The PDK used here is IHP SG13G2 with a modified .lib file: the timing, capacitance and power values were changed, while the .lef, .gds and wire RC files are unchanged. All results below are for the modified .lib, and differ from what the original PDK gives.

$ cat config.mk
export PLATFORM = ihp-sg13g2
export DESIGN_NAME = trig_busy_responder_flat
export DESIGN_NICKNAME = d
export VERILOG_FILES = /design/src/rtl/trig_busy_responder_if.sv /design/src/rtl/trig_busy_responder.sv /design/src/flat_wrapper.sv
export SDC_FILE = /design/constraint.sdc
export NUM_CORES = 1
export LEC_CHECK = 0
export BUFFER_PORTS_ARGS = -buffer_cell sg13g2_buf_2
export CAP_MARGIN = 20
export CELL_PAD_IN_SITES_DETAIL_PLACEMENT = 1
export CELL_PAD_IN_SITES_GLOBAL_PLACEMENT = 2
export CORE_AREA = 18 18 305 308
export CTS_CLUSTER_DIAMETER = 120
export DETAILED_ROUTE_END_ITERATION = 8
export DIE_AREA = 0 0 323 326
export GPL_TIMING_DRIVEN = 0
export LIB_FILES = /design/modified/sg13g2_stdcell_typ_1p20V_25C.lib
export PLACE_DENSITY_LB_ADDON = 0.2
export SLEW_MARGIN = 20
export SYNTH_ARGS = -nofsm -noshare
export SYNTH_HDL_FRONTEND = slang
export SYNTH_SLANG_ARGS = --single-unit
$ cat constraint.sdc
create_clock -name clock -period 3.6 [get_ports clock]
set_clock_uncertainty 0.15 [all_clocks]
set_input_delay 0 -clock clock [delete_from_list [all_inputs] [get_ports clock]]
set_output_delay 0 -clock clock [all_outputs]
set_load 0.05 [all_outputs]
$ cat src/rtl/trig_busy_responder_if.sv
// Event-record stream of trig_busy_responder: the responder is the master,
// the event consumer is the slave.
interface trig_busy_responder_if;
  logic        evt_valid;
  logic        evt_ready;
  logic [31:0] evt_trigNum;
  logic [31:0] evt_timestamp;

  modport master (
    output evt_valid,
    output evt_trigNum,
    output evt_timestamp,
    input  evt_ready
  );

  modport slave (
    input  evt_valid,
    input  evt_trigNum,
    input  evt_timestamp,
    output evt_ready
  );
endinterface

$ cat src/rtl/trig_busy_responder.sv
// Trigger responder: synchronises trigIn, accepts edges into a FWFT event FIFO,
// applies a per-trigger dead time and reports busy. Define TRIG_BUSY_TIMESTAMP_EN for timestamps.
module trig_busy_responder #(
  parameter int FIFO_DEPTH  = 8,
  parameter int SYNC_STAGES = 2
) (
  input  logic                         clock,
  input  logic                         reset,
  input  logic                         trigIn,
  input  logic                         enable,
  input  logic [15:0]                  holdoff,
  output logic                         busyOut,
  trig_busy_responder_if.master        evt,
  output logic [31:0]                  trig_count,
  output logic [15:0]                  drop_count,
  output logic [$clog2(FIFO_DEPTH):0]  fifo_level
);

  localparam int PW = $clog2(FIFO_DEPTH);
  localparam int LW = PW + 1;
`ifdef TRIG_BUSY_TIMESTAMP_EN
  localparam int ENTRY_W = 64;
`else
  localparam int ENTRY_W = 32;
`endif

  typedef enum logic {
    IDLE,
    HOLDOFF
  } state_e;

  logic [SYNC_STAGES-1:0] sync_q, sync_d;
  logic                   prev_q, prev_d;
  logic                   trig_edge_q, trig_edge_d;
  state_e                 state_q, state_d;
  logic [15:0]            hold_cnt_q, hold_cnt_d;
  logic [31:0]            trig_count_q, trig_count_d;
  logic [15:0]            drop_count_q, drop_count_d;
  logic [PW-1:0]          wr_ptr_q, wr_ptr_d;
  logic [PW-1:0]          rd_ptr_q, rd_ptr_d;
  logic [LW-1:0]          level_q, level_d;

  logic [ENTRY_W-1:0]     mem_q [FIFO_DEPTH];
  logic [ENTRY_W-1:0]     push_data;
  logic [ENTRY_W-1:0]     head;
  logic                   accept;
  logic                   push;
  logic                   pop;
  logic                   not_empty;

  assign not_empty = (level_q != '0);
  assign accept    = trig_edge_q && enable && (state_q == IDLE) && (level_q < LW'(FIFO_DEPTH));
  assign push      = accept;
  assign pop       = not_empty && evt.evt_ready;

`ifdef TRIG_BUSY_TIMESTAMP_EN
  logic [31:0] ts_q, ts_d;

  assign ts_d      = ts_q + 32'd1;
  assign push_data = {ts_q, trig_count_q};

  always_ff @(posedge clock) begin
    if (reset) ts_q <= '0;
    else       ts_q <= ts_d;
  end
`else
  assign push_data = trig_count_q;
`endif

  always_comb begin
    // NOTE: every signal gets its default before any branch, so no path can infer a latch.
    sync_d       = {sync_q[SYNC_STAGES-2:0], trigIn};
    prev_d       = sync_q[SYNC_STAGES-1];
    trig_edge_d  = sync_q[SYNC_STAGES-1] & ~prev_q;
    state_d      = state_q;
    hold_cnt_d   = hold_cnt_q;
    trig_count_d = trig_count_q;
    drop_count_d = drop_count_q;
    wr_ptr_d     = wr_ptr_q;
    rd_ptr_d     = rd_ptr_q;
    level_d      = level_q;

    // Counter is loaded with holdoff-1 so HOLDOFF lasts exactly holdoff cycles.
    case (state_q)
      IDLE: begin
        if (accept && (holdoff != 16'd0)) begin
          state_d    = HOLDOFF;
          hold_cnt_d = holdoff - 16'd1;
        end
      end
      HOLDOFF: begin
        if (hold_cnt_q == 16'd0) state_d = IDLE;
        else                     hold_cnt_d = hold_cnt_q - 16'd1;
      end
      default: state_d = IDLE;
    endcase

    if (accept) trig_count_d = trig_count_q + 32'd1;
    if (trig_edge_q && enable && !accept && (drop_count_q != 16'hFFFF))
      drop_count_d = drop_count_q + 16'd1;

    if (push) wr_ptr_d = wr_ptr_q + PW'(1);
    if (pop)  rd_ptr_d = rd_ptr_q + PW'(1);
    if (push && !pop)      level_d = level_q + LW'(1);
    else if (pop && !push) level_d = level_q - LW'(1);
  end

  always_ff @(posedge clock) begin
    // NOTE: state registers use non-blocking assignments so every flop samples pre-edge values.
    if (reset) begin
      sync_q       <= '0;
      prev_q       <= 1'b0;
      trig_edge_q  <= 1'b0;
      state_q      <= IDLE;
      hold_cnt_q   <= '0;
      trig_count_q <= '0;
      drop_count_q <= '0;
      wr_ptr_q     <= '0;
      rd_ptr_q     <= '0;
      level_q      <= '0;
    end else begin
      sync_q       <= sync_d;
      prev_q       <= prev_d;
      trig_edge_q  <= trig_edge_d;
      state_q      <= state_d;
      hold_cnt_q   <= hold_cnt_d;
      trig_count_q <= trig_count_d;
      drop_count_q <= drop_count_d;
      wr_ptr_q     <= wr_ptr_d;
      rd_ptr_q     <= rd_ptr_d;
      level_q      <= level_d;
    end
  end

  // NOTE: the storage array has no reset; occupancy lives in level_q and read data is gated by evt_valid.
  always_ff @(posedge clock) begin
    if (push) mem_q[wr_ptr_q] <= push_data;
  end

  assign head              = mem_q[rd_ptr_q];
  assign evt.evt_valid     = not_empty;
  assign evt.evt_trigNum   = not_empty ? head[31:0] : 32'd0;
`ifdef TRIG_BUSY_TIMESTAMP_EN
  assign evt.evt_timestamp = not_empty ? head[63:32] : 32'd0;
`else
  assign evt.evt_timestamp = 32'd0;
`endif

  assign busyOut    = !enable || (state_q == HOLDOFF) || (level_q >= LW'(FIFO_DEPTH - 1));
  assign trig_count = trig_count_q;
  assign drop_count = drop_count_q;
  assign fifo_level = level_q;

endmodule
$ cat src/flat_wrapper.sv
// flat-port wrapper written by rule: the top's interface ports become plain ports
module trig_busy_responder_flat 
#(
  parameter int FIFO_DEPTH  = 8,
  parameter int SYNC_STAGES = 2
)
  (clock, reset, trigIn, enable, holdoff, busyOut, trig_count, drop_count, fifo_level, evt_evt_valid, evt_evt_trigNum, evt_evt_timestamp, evt_evt_ready);
  trig_busy_responder_if evt_i ();
  input  logic clock;
  input  logic reset;
  input  logic trigIn;
  input  logic enable;
  input  logic [15:0] holdoff;
  output logic busyOut;
  output logic [31:0] trig_count;
  output logic [15:0] drop_count;
  output logic [$clog2(FIFO_DEPTH):0] fifo_level;
  output wire logic [$bits(evt_i.evt_valid)-1:0] evt_evt_valid;
  output wire logic [$bits(evt_i.evt_trigNum)-1:0] evt_evt_trigNum;
  output wire logic [$bits(evt_i.evt_timestamp)-1:0] evt_evt_timestamp;
  input wire logic [$bits(evt_i.evt_ready)-1:0] evt_evt_ready;
  assign evt_evt_valid = evt_i.evt_valid;
  assign evt_evt_trigNum = evt_i.evt_trigNum;
  assign evt_evt_timestamp = evt_i.evt_timestamp;
  assign evt_i.evt_ready = evt_evt_ready;
  trig_busy_responder #(.FIFO_DEPTH(FIFO_DEPTH), .SYNC_STAGES(SYNC_STAGES)) u_core (.clock(clock), .reset(reset), .trigIn(trigIn), .enable(enable), .holdoff(holdoff), .busyOut(busyOut), .evt(evt_i), .trig_count(trig_count), .drop_count(drop_count), .fifo_level(fifo_level));
endmodule
$ cat ihp-sg13g2_excerpts/config.mk
# Excerpt of ihp-sg13g2/config.mk
# A value set with ?= is a default, which the design's own settings replace.
export DONT_USE_CELLS += \
sg13g2_lgcp_1 \
sg13g2_sighold \
sg13g2_slgcp_1 \
sg13g2_dfrbp_2
export CORE_MARGIN ?= 17.5
export PLACE_DENSITY ?= 0.65
export MIN_ROUTING_LAYER    ?= Metal2
export MAX_ROUTING_LAYER    ?= Metal5
$ cat ihp-sg13g2_excerpts/tech.lef
# Excerpt of ihp-sg13g2/lef/sg13g2_tech.lef
LAYER Metal2
  TYPE ROUTING ;
  DIRECTION VERTICAL ;
  PITCH 0.48 ;
  WIDTH 0.20 ;
END Metal2
LAYER Metal3
  TYPE ROUTING ;
  DIRECTION HORIZONTAL ;
  PITCH 0.42 ;
  WIDTH 0.20 ;
END Metal3
LAYER Metal4
  TYPE ROUTING ;
  DIRECTION VERTICAL ;
  PITCH 0.48 ;
  WIDTH 0.20 ;
END Metal4
LAYER Metal5
  TYPE ROUTING ;
  DIRECTION HORIZONTAL ;
  PITCH 0.42 ;
  WIDTH 0.20 ;
END Metal5
# Excerpt of ihp-sg13g2/lef/sg13g2_stdcell.lef
SITE CoreSite
  CLASS CORE ;
  SIZE 0.48 BY 3.78 ;
END CoreSite
$ cat ihp-sg13g2_excerpts/setRC.tcl
# Excerpt of ihp-sg13g2/setRC.tcl
# kohm/um and pF/um, for estimates until the routed wires are extracted.
set_layer_rc -layer Metal2 -resistance 2.53519E-03 -capacitance 1.69121E-04
set_layer_rc -layer Metal3 -resistance 1.54329E-03 -capacitance 1.82832E-04
set_layer_rc -layer Metal4 -resistance 6.31424E-04 -capacitance 1.66454E-04
set_layer_rc -layer Metal5 -resistance 6.84051E-04 -capacitance 8.57431E-05
set_wire_rc -signal -resistance 2.07259E-03 -capacitance 1.73072E-04
set_wire_rc -clock -resistance 2.48603E-03 -capacitance 1.44812E-04
$ cat ihp-sg13g2_excerpts/modified/cells.lib
/* modified .lib: these are not the original PDK's values */
/* Excerpt of the modified library that the flow read. Cells: for some kinds of gate, the type with
   the most instances after synthesis (run 1). It also covers part of the worst setup path after
   synthesis (run 1). Some of that path's arcs have their delay table, with only the index points
   near the path's slews and loads. The other tables are samples, cut to their first index points.
   Other cells, attributes and tables are omitted. */
/* /design/modified/sg13g2_stdcell_typ_1p20V_25C.lib (modified) */
library (sg13g2_stdcell_typ_1p20V_25C) {
  delay_model : table_lookup;
  capacitive_load_unit (1,pf);
  leakage_power_unit : "1pW";
  time_unit : "1ns";
  voltage_unit : "1V";
  nom_voltage : 1.2;
  power_lut_template (POWER_7x7ds1) {
    variable_1 : input_transition_time;
    variable_2 : total_output_net_capacitance;
  }
  lu_table_template (TIMING_DELAY_7x7ds1) {
    variable_1 : input_net_transition;
    variable_2 : total_output_net_capacitance;
  }
  power_lut_template (passive_POWER_7x1ds1) {
    variable_1 : input_transition_time;
  }
  cell (sg13g2_a21oi_1) {
    area : 9.072;
    cell_leakage_power : 296.495;
    pin (Y) {
      direction : "output";
      function : "!((A1*A2)+B1)";
      max_capacitance : 0.3;
      timing () {
        related_pin : "A2";
        timing_sense : negative_unate;
        timing_type : combinational;
        cell_rise (TIMING_DELAY_7x7ds1) {
          index_1 ("0.0186, 0.0966, 0.174");
          index_2 ("0.001, 0.0234");
          values ( \
            "0.0532971, 0.180857", \
            "0.0806308, 0.213048", \
            "0.0971319, 0.240052" \
          );
        }
      }
    }
    pin (A1) {
      direction : "input";
      capacitance : 0.00412907;
      rise_capacitance : 0.00409071;
      fall_capacitance : 0.00416743;
    }
    pin (A2) {
      direction : "input";
      capacitance : 0.0041778;
      rise_capacitance : 0.00424127;
      fall_capacitance : 0.00411433;
    }
    pin (B1) {
      direction : "input";
      capacitance : 0.00394326;
      rise_capacitance : 0.00403986;
      fall_capacitance : 0.00384667;
    }
  }
  cell (sg13g2_and2_1) {
    area : 9.072;
    cell_leakage_power : 178.893;
    pin (X) {
      direction : "output";
      function : "(A*B)";
      max_capacitance : 0.3;
    }
    pin (A) {
      direction : "input";
      capacitance : 0.00294937;
      rise_capacitance : 0.00295147;
      fall_capacitance : 0.00294726;
    }
    pin (B) {
      direction : "input";
      capacitance : 0.0029419;
      rise_capacitance : 0.00300382;
      fall_capacitance : 0.00287998;
    }
  }
  cell (sg13g2_and3_1) {
    area : 12.7008;
    pin (X) {
      direction : "output";
      function : "(A*B*C)";
      max_capacitance : 0.3;
      timing () {
        related_pin : "B";
        timing_sense : positive_unate;
        timing_type : combinational;
        cell_rise (TIMING_DELAY_7x7ds1) {
          index_1 ("0.0186, 0.0966, 0.174");
          index_2 ("0.001, 0.0234");
          values ( \
            "0.17046, 0.300264", \
            "0.223223, 0.354267", \
            "0.262396, 0.396303" \
          );
        }
      }
    }
    pin (A) {
      direction : "input";
      capacitance : 0.00294144;
      rise_capacitance : 0.00293318;
      fall_capacitance : 0.00294968;
    }
    pin (B) {
      direction : "input";
      capacitance : 0.00291672;
      rise_capacitance : 0.00296557;
      fall_capacitance : 0.00286786;
    }
    pin (C) {
      direction : "input";
      capacitance : 0.00292608;
      rise_capacitance : 0.00298887;
      fall_capacitance : 0.00286329;
    }
  }
  cell (sg13g2_buf_1) {
    area : 7.2576;
    cell_leakage_power : 164.372;
    pin (X) {
      direction : "output";
      function : "A";
      max_capacitance : 0.3;
      internal_power () {
        related_pin : "A";
        rise_power (POWER_7x7ds1) {
          index_1 ("0.0186, 0.0966, 0.174");
          index_2 ("0.001, 0.0234, 0.039");
          values ( \
            "0.0109717, 0.0117589, 0.0117387", \
            "0.0104507, 0.0110959, 0.0112433", \
            "0.0105236, 0.0109969, 0.0110135" \
          );
        }
      }
    }
    pin (A) {
      direction : "input";
      capacitance : 0.00294241;
      rise_capacitance : 0.00298055;
      fall_capacitance : 0.00290427;
    }
  }
  cell (sg13g2_buf_8) {
    area : 23.5872;
    pin (X) {
      direction : "output";
      function : "A";
      max_capacitance : 2.4;
      timing () {
        related_pin : "A";
        timing_sense : positive_unate;
        timing_type : combinational;
        cell_rise (TIMING_DELAY_7x7ds1) {
          index_1 ("0.174, 0.3294, 0.6408");
          index_2 ("0.001, 0.1872");
          values ( \
            "0.198704, 0.32635", \
            "0.258458, 0.393602", \
            "0.340845, 0.492043" \
          );
        }
      }
    }
    pin (A) {
      direction : "input";
      capacitance : 0.0111355;
      rise_capacitance : 0.0113215;
      fall_capacitance : 0.0109495;
    }
  }
  cell (sg13g2_dfrbpq_1) {
    area : 48.9888;
    cell_leakage_power : 878.088;
    pin (Q) {
      direction : "output";
      function : "IQ";
      max_capacitance : 0.3;
      timing () {
        related_pin : "CLK";
        timing_sense : non_unate;
        timing_type : rising_edge;
        cell_rise (TIMING_DELAY_7x7ds1) {
          index_1 ("0.0186, 0.0966");
          index_2 ("0.0234, 0.039, 0.0648");
          values ( \
            "0.270298, 0.323144, 0.410825", \
            "0.316836, 0.369823, 0.457068" \
          );
        }
      }
    }
    pin (CLK) {
      direction : "input";
      capacitance : 0.00404373;
      rise_capacitance : 0.00433525;
      fall_capacitance : 0.00370363;
      internal_power () {
        rise_power (passive_POWER_7x1ds1) {
          index_1 ("0.0186, 0.0966");
          values ( \
            "0.0117096, 0.0113001" \
          );
        }
      }
    }
    pin (D) {
      direction : "input";
      capacitance : 0.00207265;
      rise_capacitance : 0.00205791;
      fall_capacitance : 0.00208739;
    }
    pin (RESET_B) {
      direction : "input";
      capacitance : 0.00742652;
      rise_capacitance : 0.00744102;
      fall_capacitance : 0.00741443;
    }
    ff (IQ,IQN) {
      clear : "RESET_B'";
      clocked_on : "CLK";
      next_state : "D";
    }
  }
  cell (sg13g2_inv_1) {
    area : 5.4432;
    cell_leakage_power : 136.717;
    pin (Y) {
      direction : "output";
      function : "!(A)";
      max_capacitance : 0.3;
      timing () {
        related_pin : "A";
        timing_sense : negative_unate;
        timing_type : combinational;
        cell_rise (TIMING_DELAY_7x7ds1) {
          index_1 ("0.0186, 0.0966");
          index_2 ("0.001, 0.0234, 0.039");
          values ( \
            "0.0357826, 0.147721, 0.222958", \
            "0.0693101, 0.221639, 0.299875" \
          );
        }
      }
    }
    pin (A) {
      direction : "input";
      capacitance : 0.00369901;
      rise_capacitance : 0.00376577;
      fall_capacitance : 0.00363227;
    }
  }
  cell (sg13g2_mux2_1) {
    area : 18.144;
    cell_leakage_power : 546.873;
    pin (X) {
      direction : "output";
      function : "(!S*A0)+(S*A1)";
      max_capacitance : 0.3;
      timing () {
        related_pin : "A0";
        timing_sense : positive_unate;
        timing_type : combinational;
        cell_rise (TIMING_DELAY_7x7ds1) {
          index_1 ("0.0186, 0.0966, 0.174");
          index_2 ("0.001, 0.0234");
          values ( \
            "0.136084, 0.257728", \
            "0.197257, 0.319473", \
            "0.238884, 0.362638" \
          );
        }
      }
      internal_power () {
        related_pin : "S";
        rise_power (POWER_7x7ds1) {
          index_1 ("0.0186, 0.0966, 0.174");
          index_2 ("0.001, 0.0234");
          values ( \
            "0.0133429, 0.0139023", \
            "0.0132086, 0.0137397", \
            "0.0131627, 0.0135898" \
          );
        }
      }
    }
    pin (A0) {
      direction : "input";
      capacitance : 0.00328105;
      rise_capacitance : 0.00333115;
      fall_capacitance : 0.00323093;
    }
    pin (A1) {
      direction : "input";
      capacitance : 0.00340384;
      rise_capacitance : 0.00345374;
      fall_capacitance : 0.00335394;
    }
    pin (S) {
      direction : "input";
      capacitance : 0.00595937;
      rise_capacitance : 0.00601398;
      fall_capacitance : 0.00590476;
    }
  }
  cell (sg13g2_nand2_1) {
    area : 7.2576;
    cell_leakage_power : 142.18;
    pin (Y) {
      direction : "output";
      function : "!(A*B)";
      max_capacitance : 0.3;
    }
    pin (A) {
      direction : "input";
      capacitance : 0.0032611;
      rise_capacitance : 0.00330823;
      fall_capacitance : 0.00321397;
    }
    pin (B) {
      direction : "input";
      capacitance : 0.00336528;
      rise_capacitance : 0.00349851;
      fall_capacitance : 0.00323203;
    }
  }
  cell (sg13g2_nand4_1) {
    area : 10.8864;
    pin (Y) {
      direction : "output";
      function : "!(A*B*C*D)";
      max_capacitance : 0.3;
      timing () {
        related_pin : "C";
        timing_sense : negative_unate;
        timing_type : combinational;
        cell_fall (TIMING_DELAY_7x7ds1) {
          index_1 ("0.0186, 0.0966");
          index_2 ("0.001, 0.0234");
          values ( \
            "0.0942357, 0.305966", \
            "0.12476, 0.341651" \
          );
        }
      }
    }
    pin (A) {
      direction : "input";
      capacitance : 0.00324426;
      rise_capacitance : 0.00327979;
      fall_capacitance : 0.00320873;
    }
    pin (B) {
      direction : "input";
      capacitance : 0.00340168;
      rise_capacitance : 0.00351089;
      fall_capacitance : 0.00329247;
    }
    pin (C) {
      direction : "input";
      capacitance : 0.00342285;
      rise_capacitance : 0.00354641;
      fall_capacitance : 0.00329928;
    }
    pin (D) {
      direction : "input";
      capacitance : 0.00338925;
      rise_capacitance : 0.00352704;
      fall_capacitance : 0.00325148;
    }
  }
  cell (sg13g2_nor2_1) {
    area : 7.2576;
    cell_leakage_power : 177.456;
    pin (Y) {
      direction : "output";
      function : "!(A+B)";
      max_capacitance : 0.3;
      timing () {
        related_pin : "A";
        timing_sense : negative_unate;
        timing_type : combinational;
        cell_rise (TIMING_DELAY_7x7ds1) {
          index_1 ("0.0186, 0.0966, 0.174");
          index_2 ("0.001, 0.0234, 0.039");
          values ( \
            "0.0637608, 0.262834, 0.399298", \
            "0.0997281, 0.310141, 0.447064", \
            "0.119271, 0.351418, 0.490088" \
          );
        }
      }
    }
    pin (A) {
      direction : "input";
      capacitance : 0.00364882;
      rise_capacitance : 0.00361462;
      fall_capacitance : 0.00368302;
    }
    pin (B) {
      direction : "input";
      capacitance : 0.00350287;
      rise_capacitance : 0.00359132;
      fall_capacitance : 0.00341441;
    }
  }
  cell (sg13g2_o21ai_1) {
    area : 9.072;
    cell_leakage_power : 220.354;
    pin (Y) {
      direction : "output";
      function : "!((A1+A2)*B1)";
      max_capacitance : 0.3;
      timing () {
        related_pin : "A1";
        timing_sense : negative_unate;
        timing_type : combinational;
        cell_rise (TIMING_DELAY_7x7ds1) {
          index_1 ("0.0186, 0.0966");
          index_2 ("0.001, 0.0234");
          values ( \
            "0.104273, 0.348858", \
            "0.148743, 0.39941" \
          );
        }
      }
    }
    pin (A1) {
      direction : "input";
      capacitance : 0.00394471;
      rise_capacitance : 0.00405309;
      fall_capacitance : 0.00383634;
    }
    pin (A2) {
      direction : "input";
      capacitance : 0.0039085;
      rise_capacitance : 0.00412722;
      fall_capacitance : 0.00368978;
    }
    pin (B1) {
      direction : "input";
      capacitance : 0.00375527;
      rise_capacitance : 0.00386056;
      fall_capacitance : 0.00364998;
    }
  }
  cell (sg13g2_or2_1) {
    area : 9.072;
    cell_leakage_power : 148.215;
    pin (X) {
      direction : "output";
      function : "(A+B)";
      max_capacitance : 0.3;
    }
    pin (A) {
      direction : "input";
      capacitance : 0.00241938;
      rise_capacitance : 0.00241011;
      fall_capacitance : 0.00242863;
    }
    pin (B) {
      direction : "input";
      capacitance : 0.00225118;
      rise_capacitance : 0.00230198;
      fall_capacitance : 0.00220036;
    }
  }
  cell (sg13g2_or3_1) {
    area : 12.7008;
    pin (X) {
      direction : "output";
      function : "(A+B+C)";
      max_capacitance : 0.3;
      timing () {
        related_pin : "C";
        timing_sense : positive_unate;
        timing_type : combinational;
        cell_fall (TIMING_DELAY_7x7ds1) {
          index_1 ("0.0966, 0.174, 0.3294, 0.6408");
          index_2 ("0.001, 0.0234");
          values ( \
            "0.187936, 0.288179", \
            "0.218605, 0.320587", \
            "0.265183, 0.370084", \
            "0.329638, 0.443028" \
          );
        }
      }
    }
    pin (A) {
      direction : "input";
      capacitance : 0.00254235;
      rise_capacitance : 0.00255271;
      fall_capacitance : 0.00253199;
    }
    pin (B) {
      direction : "input";
      capacitance : 0.00247708;
      rise_capacitance : 0.00251309;
      fall_capacitance : 0.00244106;
    }
    pin (C) {
      direction : "input";
      capacitance : 0.00235502;
      rise_capacitance : 0.0024494;
      fall_capacitance : 0.00226064;
    }
  }
  cell (sg13g2_tiehi) {
    area : 7.2576;
    cell_leakage_power : 131.229;
    pin (L_HI) {
      direction : "output";
      function : "1";
    }
  }
  cell (sg13g2_xor2_1) {
    area : 14.5152;
    cell_leakage_power : 358.545;
    pin (X) {
      direction : "output";
      function : "(A^B)";
      max_capacitance : 0.3;
      timing () {
        related_pin : "A";
        timing_sense : non_unate;
        timing_type : combinational;
        cell_rise (TIMING_DELAY_7x7ds1) {
          index_1 ("0.0186, 0.0966");
          index_2 ("0.001, 0.0234, 0.039");
          values ( \
            "0.0792804, 0.2574, 0.379395", \
            "0.117908, 0.302085, 0.424476" \
          );
        }
      }
    }
    pin (A) {
      direction : "input";
      capacitance : 0.00654961;
      rise_capacitance : 0.00662756;
      fall_capacitance : 0.00647164;
    }
    pin (B) {
      direction : "input";
      capacitance : 0.0058546;
      rise_capacitance : 0.00594712;
      fall_capacitance : 0.00576207;
    }
  }
}
(results with the modified .lib)
* Yosys cells after proc, flatten, opt, wreduce, memory -nomap -nowiden
Memories as Yosys holds them, arrays and structs flattened. A register that Yosys moved wholly into a read port is not among the register bits.
Cells that the tools add are included.
** Word-level totals
- Logic and storage cells :: 59
- Memories kept :: 1
- Flip-flop bits (word level) :: 79
- Memory bits (writable) :: 256
** Operators by class
- Bitwise gates (word level) :: 3
- Magnitude comparators :: 2
- Equality and inequality tests :: 3
- Mux-type cells :: 13
- Reduce and logical (&&, ||, !) cells :: 19
- Add/sub/neg operators :: 8
** Memory list
- u_core.mem_q :: depth 8, width 32, rd ports 1, clocked after Yosys merged registers in 1, wr ports 1, line trig_busy_responder.sv:43 : logic [ENTRY_W-1:0] mem_q [FIFO_DEPTH];
** Operators with widths (number)
- $add 32x1->32 const B :: 1
- $mux 16 :: 2
- $mux 32 :: 1
- $pmux 16 s2 :: 1
- $sub 16x1->16 const B :: 2
- $add 16x1->16 const B :: 1
- $logic_not 16->1 :: 1
- $ne 16x16->1 const B :: 1
- $reduce_bool 16->1 :: 1
- $logic_and 1x1->1 :: 9
- $mux 4 :: 2
- $add 3x1->3 const B :: 2
- $mux 3 :: 2
- $add 4x1->4 const B :: 1
- $ge 4x3->1 const B :: 1
- $lt 4x4->1 const B :: 1
- $mux 1 :: 4
- $ne 2x2->1 const B :: 2
- $reduce_bool 4->1 :: 1
- $sub 4x1->4 const B :: 1
- $logic_not 1->1 :: 3
- $logic_or 1x1->1 :: 2
- $not 1->1 :: 2
- $pmux 1 s2 :: 1
- 3 further kinds :: 3

* Logic depth before layout (Yosys ltp)
Gate-level depths: netlist (run 1).
- Depth after elaboration :: 7
- Depth in mapped cells :: 10
- Mapped depth without buffers :: 6

* Worst setup path after synthesis (run 1)
Ideal clock, no wire load.
- Path kind :: reg-to-reg
- Start :: register u_core.trig_count_q[14], in the netlist u_core.trig_count[14]
- End :: register u_core.trig_count_q[30], in the netlist u_core.trig_count[30]
- Setup slack :: 0.859 ns
- Arrival :: 2.429 ns
- Period minus slack after synthesis :: 2.741 ns
- Required time :: 3.287 ns
- Buffers on the path :: 4
- Cell stages (with the launch flop) :: 11
- Cell sequence :: dfrbpq_1 > buf_8 > and2_1 > buf_4 > and3_1 > buf_4 > and3_1 > buf_4 > nand4_1 > or3_1 > a21oi_1
** Between the ends
- Word-level cells in the longest chain between the ends :: 1
** Ends and longest elaborated chain
- start: declaration :: line trig_busy_responder.sv:37 : logic [31:0] trig_count_q, trig_count_d;
- start signal: assignment :: line trig_busy_responder.sv:127 : trig_count_q <= trig_count_d;
- $add 32x1->32 :: line trig_busy_responder.sv:98 : if (accept) trig_count_d = trig_count_q + 32'd1;
No other way between the ends.
A chain may end at the register's enable or synchronous reset.

* Worst setup path after layout (run 1)
- Start :: register u_core.state_q
- End :: register u_core.hold_cnt_q[9]
** Between the ends
- Word-level cells in the longest chain between the ends :: 6
** Ends and longest elaborated chain
- start: declaration :: line trig_busy_responder.sv:35 : state_e state_q, state_d;
- start signal: assignment :: line trig_busy_responder.sv:125 : state_q <= state_d;
- $not 1->1 :: line trig_busy_responder.sv:52, trig_busy_responder.sv:84
- $logic_and 1x1->1 (2 in a row) :: line trig_busy_responder.sv:52 : assign accept = trig_edge_q && enable && (state_q == IDLE) && (level_q < LW'(FIFO_DEPTH));
- $logic_and 1x1->1 :: line trig_busy_responder.sv:86 : if (accept && (holdoff != 16'd0)) begin
- $ne 2x2->1 (no source line)
- $reduce_and 2->1 (no source line)
- end signal: assignment :: line trig_busy_responder.sv:126 : hold_cnt_q <= hold_cnt_d;
- end: declaration :: line trig_busy_responder.sv:36 : logic [15:0] hold_cnt_q, hold_cnt_d;
Several ways; a longest one is shown, not always the timed one.

* Use of the excerpt's cells after synthesis (run 1)
** Instances and area
- dfrbpq_1 :: number 338, area 16558.2 sq um
- mux2_1 :: number 249, area 4517.9 sq um
- buf_1 :: number 97, area 704.0 sq um
- nor2_1 :: number 89, area 645.9 sq um
- nand2_1 :: number 65, area 471.7 sq um
- a21oi_1 :: number 59, area 535.2 sq um
- o21ai_1 :: number 34, area 308.4 sq um
- xor2_1 :: number 31, area 450.0 sq um
- nand4_1 :: number 26, area 283.0 sq um
- buf_8 :: number 18, area 424.6 sq um
- inv_1 :: number 18, area 98.0 sq um
- and2_1 :: number 12, area 108.9 sq um
- or2_1 :: number 9, area 81.6 sq um
- and3_1 :: number 4, area 50.8 sq um
- or3_1 :: number 4, area 50.8 sq um
- tiehi :: number 1, area 7.3 sq um
- other types (21) :: number 291, area 4902.2 sq um
- all cells :: number 1345, area 30198.5 sq um

* Worst setup path after synthesis (run 1), arc by arc
Ideal clock, no wire load.
** Start of the path
- Path kind :: reg-to-reg
- Launch clock arrival :: 0.0000 ns
** Arc by arc
- dfrbpq_1 :: timing arc CLK to Q, edge in and out rise to rise, input slew 0.0000 ns, load capacitance 0.0613 pF, arc delay 0.3880 ns, arrival at the output 0.3880 ns
- buf_8 :: timing arc A to X, edge in and out rise to rise, input slew 0.3112 ns, load capacitance 0.0368 pF, arc delay 0.2773 ns, arrival at the output 0.6652 ns
- and2_1 :: timing arc B to X, edge in and out rise to rise, input slew 0.0746 ns, load capacitance 0.0050 pF, arc delay 0.1814 ns, arrival at the output 0.8467 ns
- buf_4 :: timing arc A to X, edge in and out rise to rise, input slew 0.0744 ns, load capacitance 0.0171 pF, arc delay 0.1914 ns, arrival at the output 1.0381 ns
- and3_1 :: timing arc C to X, edge in and out rise to rise, input slew 0.0614 ns, load capacitance 0.0050 pF, arc delay 0.2278 ns, arrival at the output 1.2660 ns
- buf_4 :: timing arc A to X, edge in and out rise to rise, input slew 0.0740 ns, load capacitance 0.0204 pF, arc delay 0.1957 ns, arrival at the output 1.4616 ns
- and3_1 :: timing arc B to X, edge in and out rise to rise, input slew 0.0665 ns, load capacitance 0.0050 pF, arc delay 0.2262 ns, arrival at the output 1.6879 ns
- buf_4 :: timing arc A to X, edge in and out rise to rise, input slew 0.0816 ns, load capacitance 0.0247 pF, arc delay 0.2086 ns, arrival at the output 1.8964 ns
- nand4_1 :: timing arc C to Y, edge in and out rise to fall, input slew 0.0737 ns, load capacitance 0.0117 pF, arc delay 0.2188 ns, arrival at the output 2.1152 ns
- or3_1 :: timing arc C to X, edge in and out fall to fall, input slew 0.2026 ns, load capacitance 0.0041 pF, arc delay 0.2414 ns, arrival at the output 2.3566 ns
- a21oi_1 :: timing arc A2 to Y, edge in and out fall to rise, input slew 0.0549 ns, load capacitance 0.0021 pF, arc delay 0.0722 ns, arrival at the output 2.4288 ns
** End of the path
- Arrival :: 2.4288 ns
- Required time :: 3.2874 ns
- Setup slack :: 0.8586 ns

(results with the modified .lib)
==> results of run 1 <==
-- cells in the final DEF, fill, tap and decap left out, drive strengths merged, types with 9 or more instances in the layout --
cell type	count
nor4	17
xor2	31
nand2b	40
or2	9
dlygate4sd3	26
dfrbpq	338
inv	19
a21o	9
nand2	66
nand3	26
nor2	91
a22oi	9
tielo	32
buf	427
nor3	22
and2	13
xnor2	24
mux2	249
o21ai	34
mux4	64
nor2b	20
a21oi	59
nand4	26
tiehi	338
-- flip-flops by register name, indices dropped and copies added, names as in the netlist, named ones only --
signal / count
u_core.rd_ptr_q: 3
u_core.hold_cnt_q: 16
u_core.state_q: 1
u_core.prev_q: 1
u_core.sync_q: 2
u_core.trig_count: 32
u_core.fifo_level: 4
u_core.drop_count: 16
u_core.wr_ptr_q: 3
u_core.mem_q: 256
u_core.trig_edge_q: 1
-- path summary, 6_finish.rpt --
kind / startpoint / end / depth (start not counted)
hold / removal: u_core.prev_q / u_core.trig_edge_q / 1
setup reg to reg: u_core.state_q / u_core.hold_cnt_q[9] / 11
hold reg to reg: u_core.prev_q / u_core.trig_edge_q / 1
setup / recovery: u_core.state_q / u_core.hold_cnt_q[9] / 11
-- routing by layer --
metal	GRT usage [%]	part of all wire, %	up-vias
Metal5	0	0	-
Metal4	0	0.32	0
Metal3	14.3	47	41
Metal2	19.5	53	5178
Metal1	-	-	6032
-- stage by stage --
step / util, % / area (um2) / power, mW / setup TNS (ns)
6_report: 46.0 / 37800 / 12.3 / 0
3_3_place_gp: 41.1 / 33800 / 6.42 / 0
3_5_place_dp: 42.0 / 34500 / 6.47 / -11.83
5_1_grt: 46.0 / 37800 / 12.6 / 0
2_1_floorplan: - / 32900 / 6.17 / 0
4_1_cts: 45.8 / 37700 / 12.3 / 0
-- power by group through the flow --
stage,Clock [mW],Combinational [mW],Sequential [mW]
after CTS,5.94,1.00,5.41
after global placement,0,0.925,5.50
after global routing,6.08,1.08,5.41
after floorplan,0,0.668,5.51
final,5.90,1.01,5.41
after detailed placement,0,0.977,5.50
-- timing repair --
action                                  4_1_cts  5_1_grt
pin swaps                                     4        3
endpoints found under the setup margin       83       61
hold buffers                                 26        0
gates cloned                                  0        0
setup buffers                                 4        5
resized for setup                            25       13
hold endpoints to repair                     32        0
-- synthesized netlist by cell type, drive strengths merged, types with 17 or more instances --
cell type / count / area [um2]
a21oi: 59 / 535
buf: 156 / 1560
dfrbpq: 338 / 16600
inv: 18 / 98.0
mux2: 249 / 4520
mux4: 64 / 2440
nand2: 66 / 483
nand2b: 40 / 363
nand3: 26 / 236
nand4: 26 / 283
nor2: 91 / 668
nor2b: 20 / 185
nor3: 22 / 200
nor4: 17 / 240
o21ai: 34 / 308
xnor2: 24 / 348
xor2: 31 / 450
-- cell families (layout without fill, tap and decap cells) --
logic type	count (synthesis)	in the layout	share of synthesized area, %
compound gates	115	115	3.69
mux	313	313	23.0
xor+xnor	55	55	2.64
flops	338	338	54.8
simple gates	348	348	10.3
other cells	2	370	0.0481
buf+inv	174	472	5.49
-- worst max-delay path, stage by stage, from the launching register on --
cell,delay (ns)
dfrbpq_1,0.25
buf_8,0.18
mux2_1,0.36
or2_1,0.18
buf_2,0.20
nor4_2,0.30
buf_2,0.26
buf_1,0.32
nor2_1,0.13
o21ai_1,0.19
nand3_1,0.11
dlygate4sd3_1,0.67
-- final cells by class --
cell class              instances  area [um2]  area share, %
clock inverters                 1        18.1         0.0480
clock buffers                  57        2590           6.83
inverters                      18        98.0          0.259
flip-flops and latches        338       16600           43.8
multi-input cells             831       12000           31.6
repair buffers                240        2360           6.24
plain buffers                 156        1560           4.13
tie cells                     370        2690           7.10
==> flow_summary.json, run 1 <==
{
  "area_growth_syn_to_layout_pct": 25.3,
  "synth_warnings": 1,
  "setup_ws_ns": 0.149,
  "p_int_mw": 10.3,
  "dp_cells": 1918,
  "dpl_worst_slack_ns": -0.686,
  "place.gp.congestion": 0.502,
  "core_um2": 82300,
  "rsz0062_at_grt": "false",
  "cts_made_buffers": 52,
  "gr-usage-all-layers_pct": 8.37,
  "switching_power_mw": 2.00,
  "vias": 11300,
  "critPathCaptureType": "flop",
  "arrival_ns": 3.73,
  "seqPwrFrac_pct": 43.9,
  "nWellTaps": 0,
  "cts_buffer_depth": 3,
  "first_global_vias": 12700,
  "gr-total-overflow": 0,
  "hold_class": "reg -> reg",
  "drive_above_1_share_pct": 12.9,
  "grt_pass1_wl_um": 100000,
  "drv_cap": 0,
  "syn_area_um2": 30200,
  "fillerInstances": 5248,
  "numClockSinks": 338,
  "drtAntennaViolNets": 0,
  "num_io_pins": 139,
  "swShare_pct": 16.3,
  "postSynthAreaPerCell_um2": 22.5,
  "wire_per_inst_um": 33.6,
  "rrSetupSlack_ns": 0.15,
  "status": "complete, no violations",
  "finalCriticalPeriod_ns": 3.45,
  "period_share_pct": 95.8,
  "dr_wl_metal3_um": 31400,
  "crit_path_max_fanout": 8,
  "dp_hpwl_um": 52300,
  "cts_root_buffer": "buf_16",
  "fp.dieArea_um2": 105000,
  "timing.fmax_ghz": 0.290,
  "power.density_cell_area_nw_per_um2": 325,
  "route.metal4.wl_um": 216,
  "p_comb_share_pct": 8.2,
  "cts_tree": "done",
  "maxSlewHeadroom_pct": 59.5,
  "antenna_found_initial": 0,
  "rows": 76,
  "fanout_violations": 0,
  "ys_types": 37,
  "path_class": "reg -> reg",
  "ir_worst_vdd_mv": 20.9,
  "finalNonFillerCells": 2011,
  "htreeDepth": 3,
  "initial_core_util_pct": 36.7,
  "hold_slack_ns": 0.165,
  "firstDrtPassIters": 4,
  "drcViolationCount": 0,
  "antennaDiodeCount": 0,
  "clk_latency_ns": 0.58,
  "final-setup-viol-count": 0,
  "totalWireLength_um": 67500,
  "leakage_nw": 6240,
  "path_clk_slew_ns": 0.05,
  "p_clk_share_pct": 47.9,
  "grt_max_degree": 9,
  "vias_per_cell": 5.59,
  "io_buffer_count": 105,
  "start_kind": "flop",
  "critPathRequiredTime_ns": 3.88,
  "tightest_slew_ns": 1.02,
  "synthesis.instances": 1345,
  "fin_nets": 2028,
  "slew_viol_final": 0,
  "finalHoldViolations": 0,
  "drt_iter0_markers": 343,
  "die_x_um": 323,
  "die_h_um": 326,
  "ys_ff_latch": 338,
  "synth_ff_type": "dfrbpq_1",
  "synth-seq-area-share_pct": 54.8,
  "drt-metal2-wl_um": 35800
}
No activity file was read; power rests on OpenSTA's default activity.
==> run 2, diff against run 1 <==
--- a/config.mk
+++ b/config.mk
@@ -9,13 +9,14 @@
 export CAP_MARGIN = 20
 export CELL_PAD_IN_SITES_DETAIL_PLACEMENT = 1
 export CELL_PAD_IN_SITES_GLOBAL_PLACEMENT = 2
-export CORE_AREA = 18 18 305 308
+export CORE_AREA = 25 25 312 315
 export CTS_CLUSTER_DIAMETER = 120
 export DETAILED_ROUTE_END_ITERATION = 8
-export DIE_AREA = 0 0 323 326
+export DIE_AREA = 0 0 337 340
 export GPL_TIMING_DRIVEN = 0
 export LIB_FILES = /design/modified/sg13g2_stdcell_typ_1p20V_25C.lib
 export PLACE_DENSITY_LB_ADDON = 0.2
+export RECOVER_POWER = 100
 export SLEW_MARGIN = 20
 export SYNTH_ARGS = -nofsm -noshare
 export SYNTH_HDL_FRONTEND = slang
(results with the modified .lib)
==> flow_summary.json, run 2 (synthesis results as in run 1) <==
{
  "reg2reg_from": "u_core.state_q",
  "htreeDepth": 3,
  "hold_path_depth": 1,
  "hold_class": "reg -> reg",
  "area_growth_syn_to_layout_pct": 24.5,
  "final-setup-viol-count": 0,
  "cts_root_buffer": "buf_16",
  "rows": 76,
  "cpPeakStageDelay_ns": 0.53,
  "nWellTaps": 0,
  "drv_cap": 0,
  "place.gp.congestion": 0.510,
  "status": "complete, no violations",
  "path_depth": 10,
  "finalHoldViolations": 0,
  "switching_power_mw": 1.99,
  "totalWireLength_um": 68600,
  "hold_end": "u_core.trig_edge_q",
  "fanout_violations": 0,
  "arrival_ns": 3.62,
  "gr-total-overflow": 0,
  "path_class": "reg -> reg",
  "finalPower_mw": 12.3,
  "path_buf_inv": 5,
  "clk_latency_ns": 0.58,
  "p_int_mw": 10.3,
  "p_clk_share_pct": 47.9,
  "firstDrtPassIters": 4,
  "final_cell_mix": "dfrbpq_1, tiehi, buf_1",
  "crit_path_max_fanout": 8,
  "path_clk_slew_ns": 0.05,
  "initial_core_util_pct": 36.7,
  "hp-start": "u_core.prev_q",
  "p_comb_share_pct": 8.1,
  "drive_above_1_share_pct": 8.92,
  "tightest_slew_ns": 1.01,
  "die_h_um": 340,
  "drtAntennaViolNets": 0,
  "fillerInstances": 5264,
  "cpLargestDelayFamily": "buffers and inverters",
  "slew_viol_final": 0,
  "num_io_pins": 139,
  "period_share_pct": 93.3,
  "grt_pass1_wl_um": 101000,
  "vias": 11300,
  "finalCriticalPeriod_ns": 3.36,
  "fin_nets": 2034,
  "dp_hpwl_um": 53600,
  "grt_max_degree": 9,
  "antennaDiodeCount": 0,
  "numClockSinks": 338,
  "leakage_nw": 6250,
  "top_register": "u_core.mem_q",
  "antenna_found_initial": 0,
  "ir_worst_vdd_mv": 5.38,
  "finalSetupTns_ns": 0,
  "gr-usage-all-layers_pct": 7.80,
  "swShare_pct": 16.2,
  "cts_tree": "done",
  "start_kind": "flop",
  "crit_slowest_cell": "buf_1",
  "maxSlewHeadroom_pct": 59.7,
  "critPathCaptureType": "flop",
  "first_global_vias": 12800,
  "power.density_cell_area_nw_per_um2": 327,
  "rrSetupSlack_ns": 0.24,
  "drcViolationCount": 0,
  "vias_per_cell": 5.59,
  "core_um2": 82300,
  "die_x_um": 337,
  "cts_buffer_depth": 3,
  "cts_made_buffers": 52,
  "wire_per_inst_um": 34.0,
  "timing.fmax_ghz": 0.298,
  "worst_r2r_path_depth": 10,
  "largest_register_ff_count": 256,
  "io_buffer_count": 105,
  "rsz0062_at_grt": "false",
  "seqPwrFrac_pct": 44.0,
  "drt_iter0_markers": 410,
  "cp_cell_sequence": "buf_8, nor2_2, and2_2, buf_8, nand3_1, or2_1, buf_4, buf_1, buf_1, mux2_1",
  "r2r_end": "u_core.mem_q[7][18]",
  "critPathRequiredTime_ns": 3.86,
  "fp.dieArea_um2": 115000
}
==> run 2: cell types whose count changed in the layout (fill, tap and decap cells not counted), sizes merged <==
cell,before,now
buf,427,433
==> run 2: through the flow <==
stage	util [%]	hold WS, ns	setup WS (ns)	std cells	area, um2
after floorplan	-	-0.0172	0.859	1713	32900
after global placement	41.1	0.0995	0.395	1818	33800
after detailed placement	42.0	0.117	-0.668	1918	34500
after CTS	45.9	0.130	0.00554	2014	37800
after global routing	45.7	0.156	0.0138	2017	37600
final	45.7	0.167	0.242	2017	37600
==> run 2: timing repair <==
item	4_1_cts	5_1_grt
gates cloned	0	0
pin swaps	5	2
endpoints found under the hold margin	32	0
setup buffers	12	3
resized for setup	22	12
endpoints found under the setup margin	104	38
hold buffers	26	0
==> run 2: worst reg2reg max path: cells and delay by family (launching register included) <==
kind	cells	stage delay (ns)
AND/OR/NAND/NOR	4	0.99
multiplexers	1	0.39
buffers and inverters	5	1.43
flip-flops	1	0.24
==> run 2: worst max path at each step <==
stage | from | to | slack [ns]
final | u_core.state_q | u_core.mem_q[7][18] | 0.24
after global routing | flop | evt_evt_trigNum[0] | 0.01
after CTS | flop | evt_evt_trigNum[7] | 0.006
after detailed placement | u_core.trig_count[1] | u_core.trig_count[28] | -0.67
after global placement | u_core.state_q | u_core.trig_count[30] | 0.39
after floorplan | u_core.trig_count[14] | u_core.trig_count[30] | 0.86
==> run 2: routing by layer <==
layer	vias up	GRT usage, %	wire length (um)
Metal4	9	0.00735	318
Metal3	77	13.0	31200
Metal1	6033	-	-
Metal5	-	0	40
Metal2	5147	18.7	37100
==> run 2: area by class of cell <==
class	count	area, um2	share of cell area, %
Clock inverter	1	18.1	0.0482
Sequential cell	338	16600	44.0
Buffer	156	1470	3.91
Inverter	18	98.0	0.261
Tie cell	370	2690	7.14
Clock buffer	57	2590	6.87
Multi-Input combinational cell	831	11900	31.8
Timing Repair Buffer	246	2250	5.98
==> run 2: power groups by stage <==
stage | clock network (mW) | logic (mW) | registers (mW)
final | 5.88 | 0.997 | 5.41
after global routing | 6.07 | 1.06 | 5.41
after CTS | 5.93 | 0.999 | 5.41
after detailed placement | 0 | 0.970 | 5.50
after global placement | 0 | 0.930 | 5.50
after floorplan | 0 | 0.668 | 5.51
==> run 3, diff against run 2 <==
--- a/config.mk
+++ b/config.mk
@@ -9,10 +9,10 @@
 export CAP_MARGIN = 20
 export CELL_PAD_IN_SITES_DETAIL_PLACEMENT = 1
 export CELL_PAD_IN_SITES_GLOBAL_PLACEMENT = 2
-export CORE_AREA = 25 25 312 315
+export CORE_AREA = 25 25 301 304
 export CTS_CLUSTER_DIAMETER = 120
 export DETAILED_ROUTE_END_ITERATION = 8
-export DIE_AREA = 0 0 337 340
+export DIE_AREA = 0 0 326 329
 export GPL_TIMING_DRIVEN = 0
 export LIB_FILES = /design/modified/sg13g2_stdcell_typ_1p20V_25C.lib
 export PLACE_DENSITY_LB_ADDON = 0.2
(results with the modified .lib)
==> flow_summary.json, run 3 (synthesis results as in run 1) <==
{
  "status": "complete, no violations",
  "num_io_pins": 139,
  "finalHoldViolations": 0,
  "ir_worst_vdd_mv": 5.21,
  "period_share_pct": 94.4,
  "hold_class": "in -> reg",
  "cpLargestDelayFamily": "buffers and inverters",
  "grt_busiest_layer": "Metal2",
  "firstDrtPassIters": 4,
  "tightest_slew_ns": 1.16,
  "grt_max_degree": 9,
  "cts_buffer_depth": 3,
  "htreeDepth": 3,
  "numClockSinks": 338,
  "cts_made_buffers": 52,
  "maxSlewHeadroom_pct": 53.9,
  "drv_cap": 0,
  "crit_slowest_cell": "buf_4",
  "path_buf_inv": 5,
  "timing.fmax_ghz": 0.294,
  "antenna_found_initial": 0,
  "cpPeakStageDelay_ns": 0.45,
  "critPathRequiredTime_ns": 3.45,
  "critPathCaptureType": "output pin",
  "drive_above_1_share_pct": 8.75,
  "fp.dieArea_um2": 107000,
  "vias_per_cell": 5.64,
  "path_class": "reg -> out",
  "rows": 73,
  "slew_viol_final": 0,
  "drt_iter0_markers": 445,
  "drtAntennaViolNets": 0,
  "area_growth_syn_to_layout_pct": 23.8,
  "drcViolationCount": 0,
  "arrival_ns": 3.25,
  "totalWireLength_um": 68100,
  "final-setup-viol-count": 0,
  "dp_hpwl_um": 52200,
  "grt_util_metal2_pct": 19.8,
  "start_kind": "flop",
  "path_clk_slew_ns": 0.05,
  "setup_ws_ns": 0.202,
  "io_buffer_count": 105,
  "grt_pass1_wl_um": 100000,
  "crit_path_max_fanout": 8,
  "die_h_um": 329,
  "vias": 11300,
  "gr-total-overflow": 0,
  "cp_cell_sequence": "buf_1, buf_4, buf_1, buf_4, mux4_1, nand2b_1, a21oi_1, buf_2",
  "finalCriticalPeriod_ns": 3.40,
  "fanout_violations": 0,
  "final_common_cell": "tiehi",
  "fillerInstances": 4762,
  "core_um2": 76000,
  "die_x_um": 326,
  "rsz0062_at_grt": "false",
  "cts_tree": "done",
  "top_register": "u_core.mem_q",
  "gr-usage-all-layers_pct": 8.24,
  "fin_nets": 2027,
  "initial_core_util_pct": 39.7,
  "clk_latency_ns": 0.69,
  "leakage_nw": 5380,
  "place.gp.congestion": 0.504,
  "antennaDiodeCount": 0,
  "power.density_cell_area_nw_per_um2": 320,
  "finalPower_mw": 11.9,
  "metal4_usage_pct": 0.163,
  "final_cell_mix": "tiehi, dfrbpq_1, buf_1",
  "first_global_vias": 12800,
  "wire_per_inst_um": 33.8,
  "largest_register_ff_count": 256,
  "nWellTaps": 0,
  "cts_root_buffer": "buf_8",
  "grtUsagemetal3_pct": 13.7,
  "final_core_utilization_pct": 49.2,
  "dpl_worst_slack_ns": -0.663
}
-- run 3: changes by cell type in the layout (fill, tap and decap cells not counted) --
cell,before,now
nand2_2,1,0
inv_2,0,1
dlygate4sd2_1,0,1
nand2_1,65,66
inv_8,1,0
dfrbpq_2,0,1
buf_4,18,15
buf_2,79,75
dfrbpq_1,338,337
buf_1,261,257
inv_4,0,1
dlygate4sd1_1,0,1
buf_16,57,48
buf_8,18,29
-- run 3: through the flow --
| stage | hold WS [ns] | instance area [um2] | TNS, ns | instances |
|---|---|---|---|---|
| after floorplan | -0.0172 | 32900 | 0 | 1713 |
| after global placement | 0.0995 | 33800 | 0 | 1818 |
| after detailed placement | 0.108 | 34500 | -13.66 | 1918 |
| after CTS | 0.0212 | 37500 | 0 | 2009 |
| after global routing | 0.0298 | 37400 | 0 | 2011 |
| final | 0.0686 | 37400 | 0 | 2011 |
-- run 3: final timing paths --
path	start	to	slack (ns)	cells after the start
min reg2reg	u_core.prev_q	u_core.trig_edge_q	0.16	1
max	flop	evt_evt_trigNum[19]	0.20	8
max reg2reg	u_core.state_q	u_core.mem_q[5][15]	0.23	9
min	trigIn	u_core.sync_q[0]	0.07	3
-- run 3: area by class of cell --
type / count / area (um2) / area share [%]
clock inverter: 2 / 18.1 / 0.0485
inverter: 18 / 98.0 / 0.262
sequential: 338 / 16600 / 44.3
clock buffer: 57 / 2390 / 6.39
buffer: 154 / 1400 / 3.76
timing repair buffer: 241 / 2280 / 6.11
multi-input combinational: 831 / 11900 / 31.9
tie: 370 / 2690 / 7.18
-- run 3: what timing repair did --
item / 4_1_cts / 5_1_grt
resized for setup: 28 / 20
endpoints found under the setup margin: 114 / 62
pin swaps: 4 / 2
setup buffers: 6 / 4
hold buffers: 26 / 0
hold endpoints to repair: 36 / 0
-- run 3: worst register-to-register path: cells and delay by family, from the launching register on --
family	cells	stage delay (ns)
buf+inv	5	1.93
mux	1	0.48
simple gates	3	0.40
flops	1	0.25
-- run 3: power by group --
part	internal [mW]	switching, mW	total [mW]
Sequential	5.39	0.0137	5.40
Clock	4.08	1.44	5.52
Combinational	0.520	0.508	1.03
-- run 3: per-layer routing --
| metal | vias up | wire length [um] |
|---|---|---|
| Metal1 | 6024 | - |
| Metal2 | 5225 | 35900 |
| Metal3 | 82 | 31300 |
| Metal4 | 4 | 845 |
| Metal5 | - | 10 |
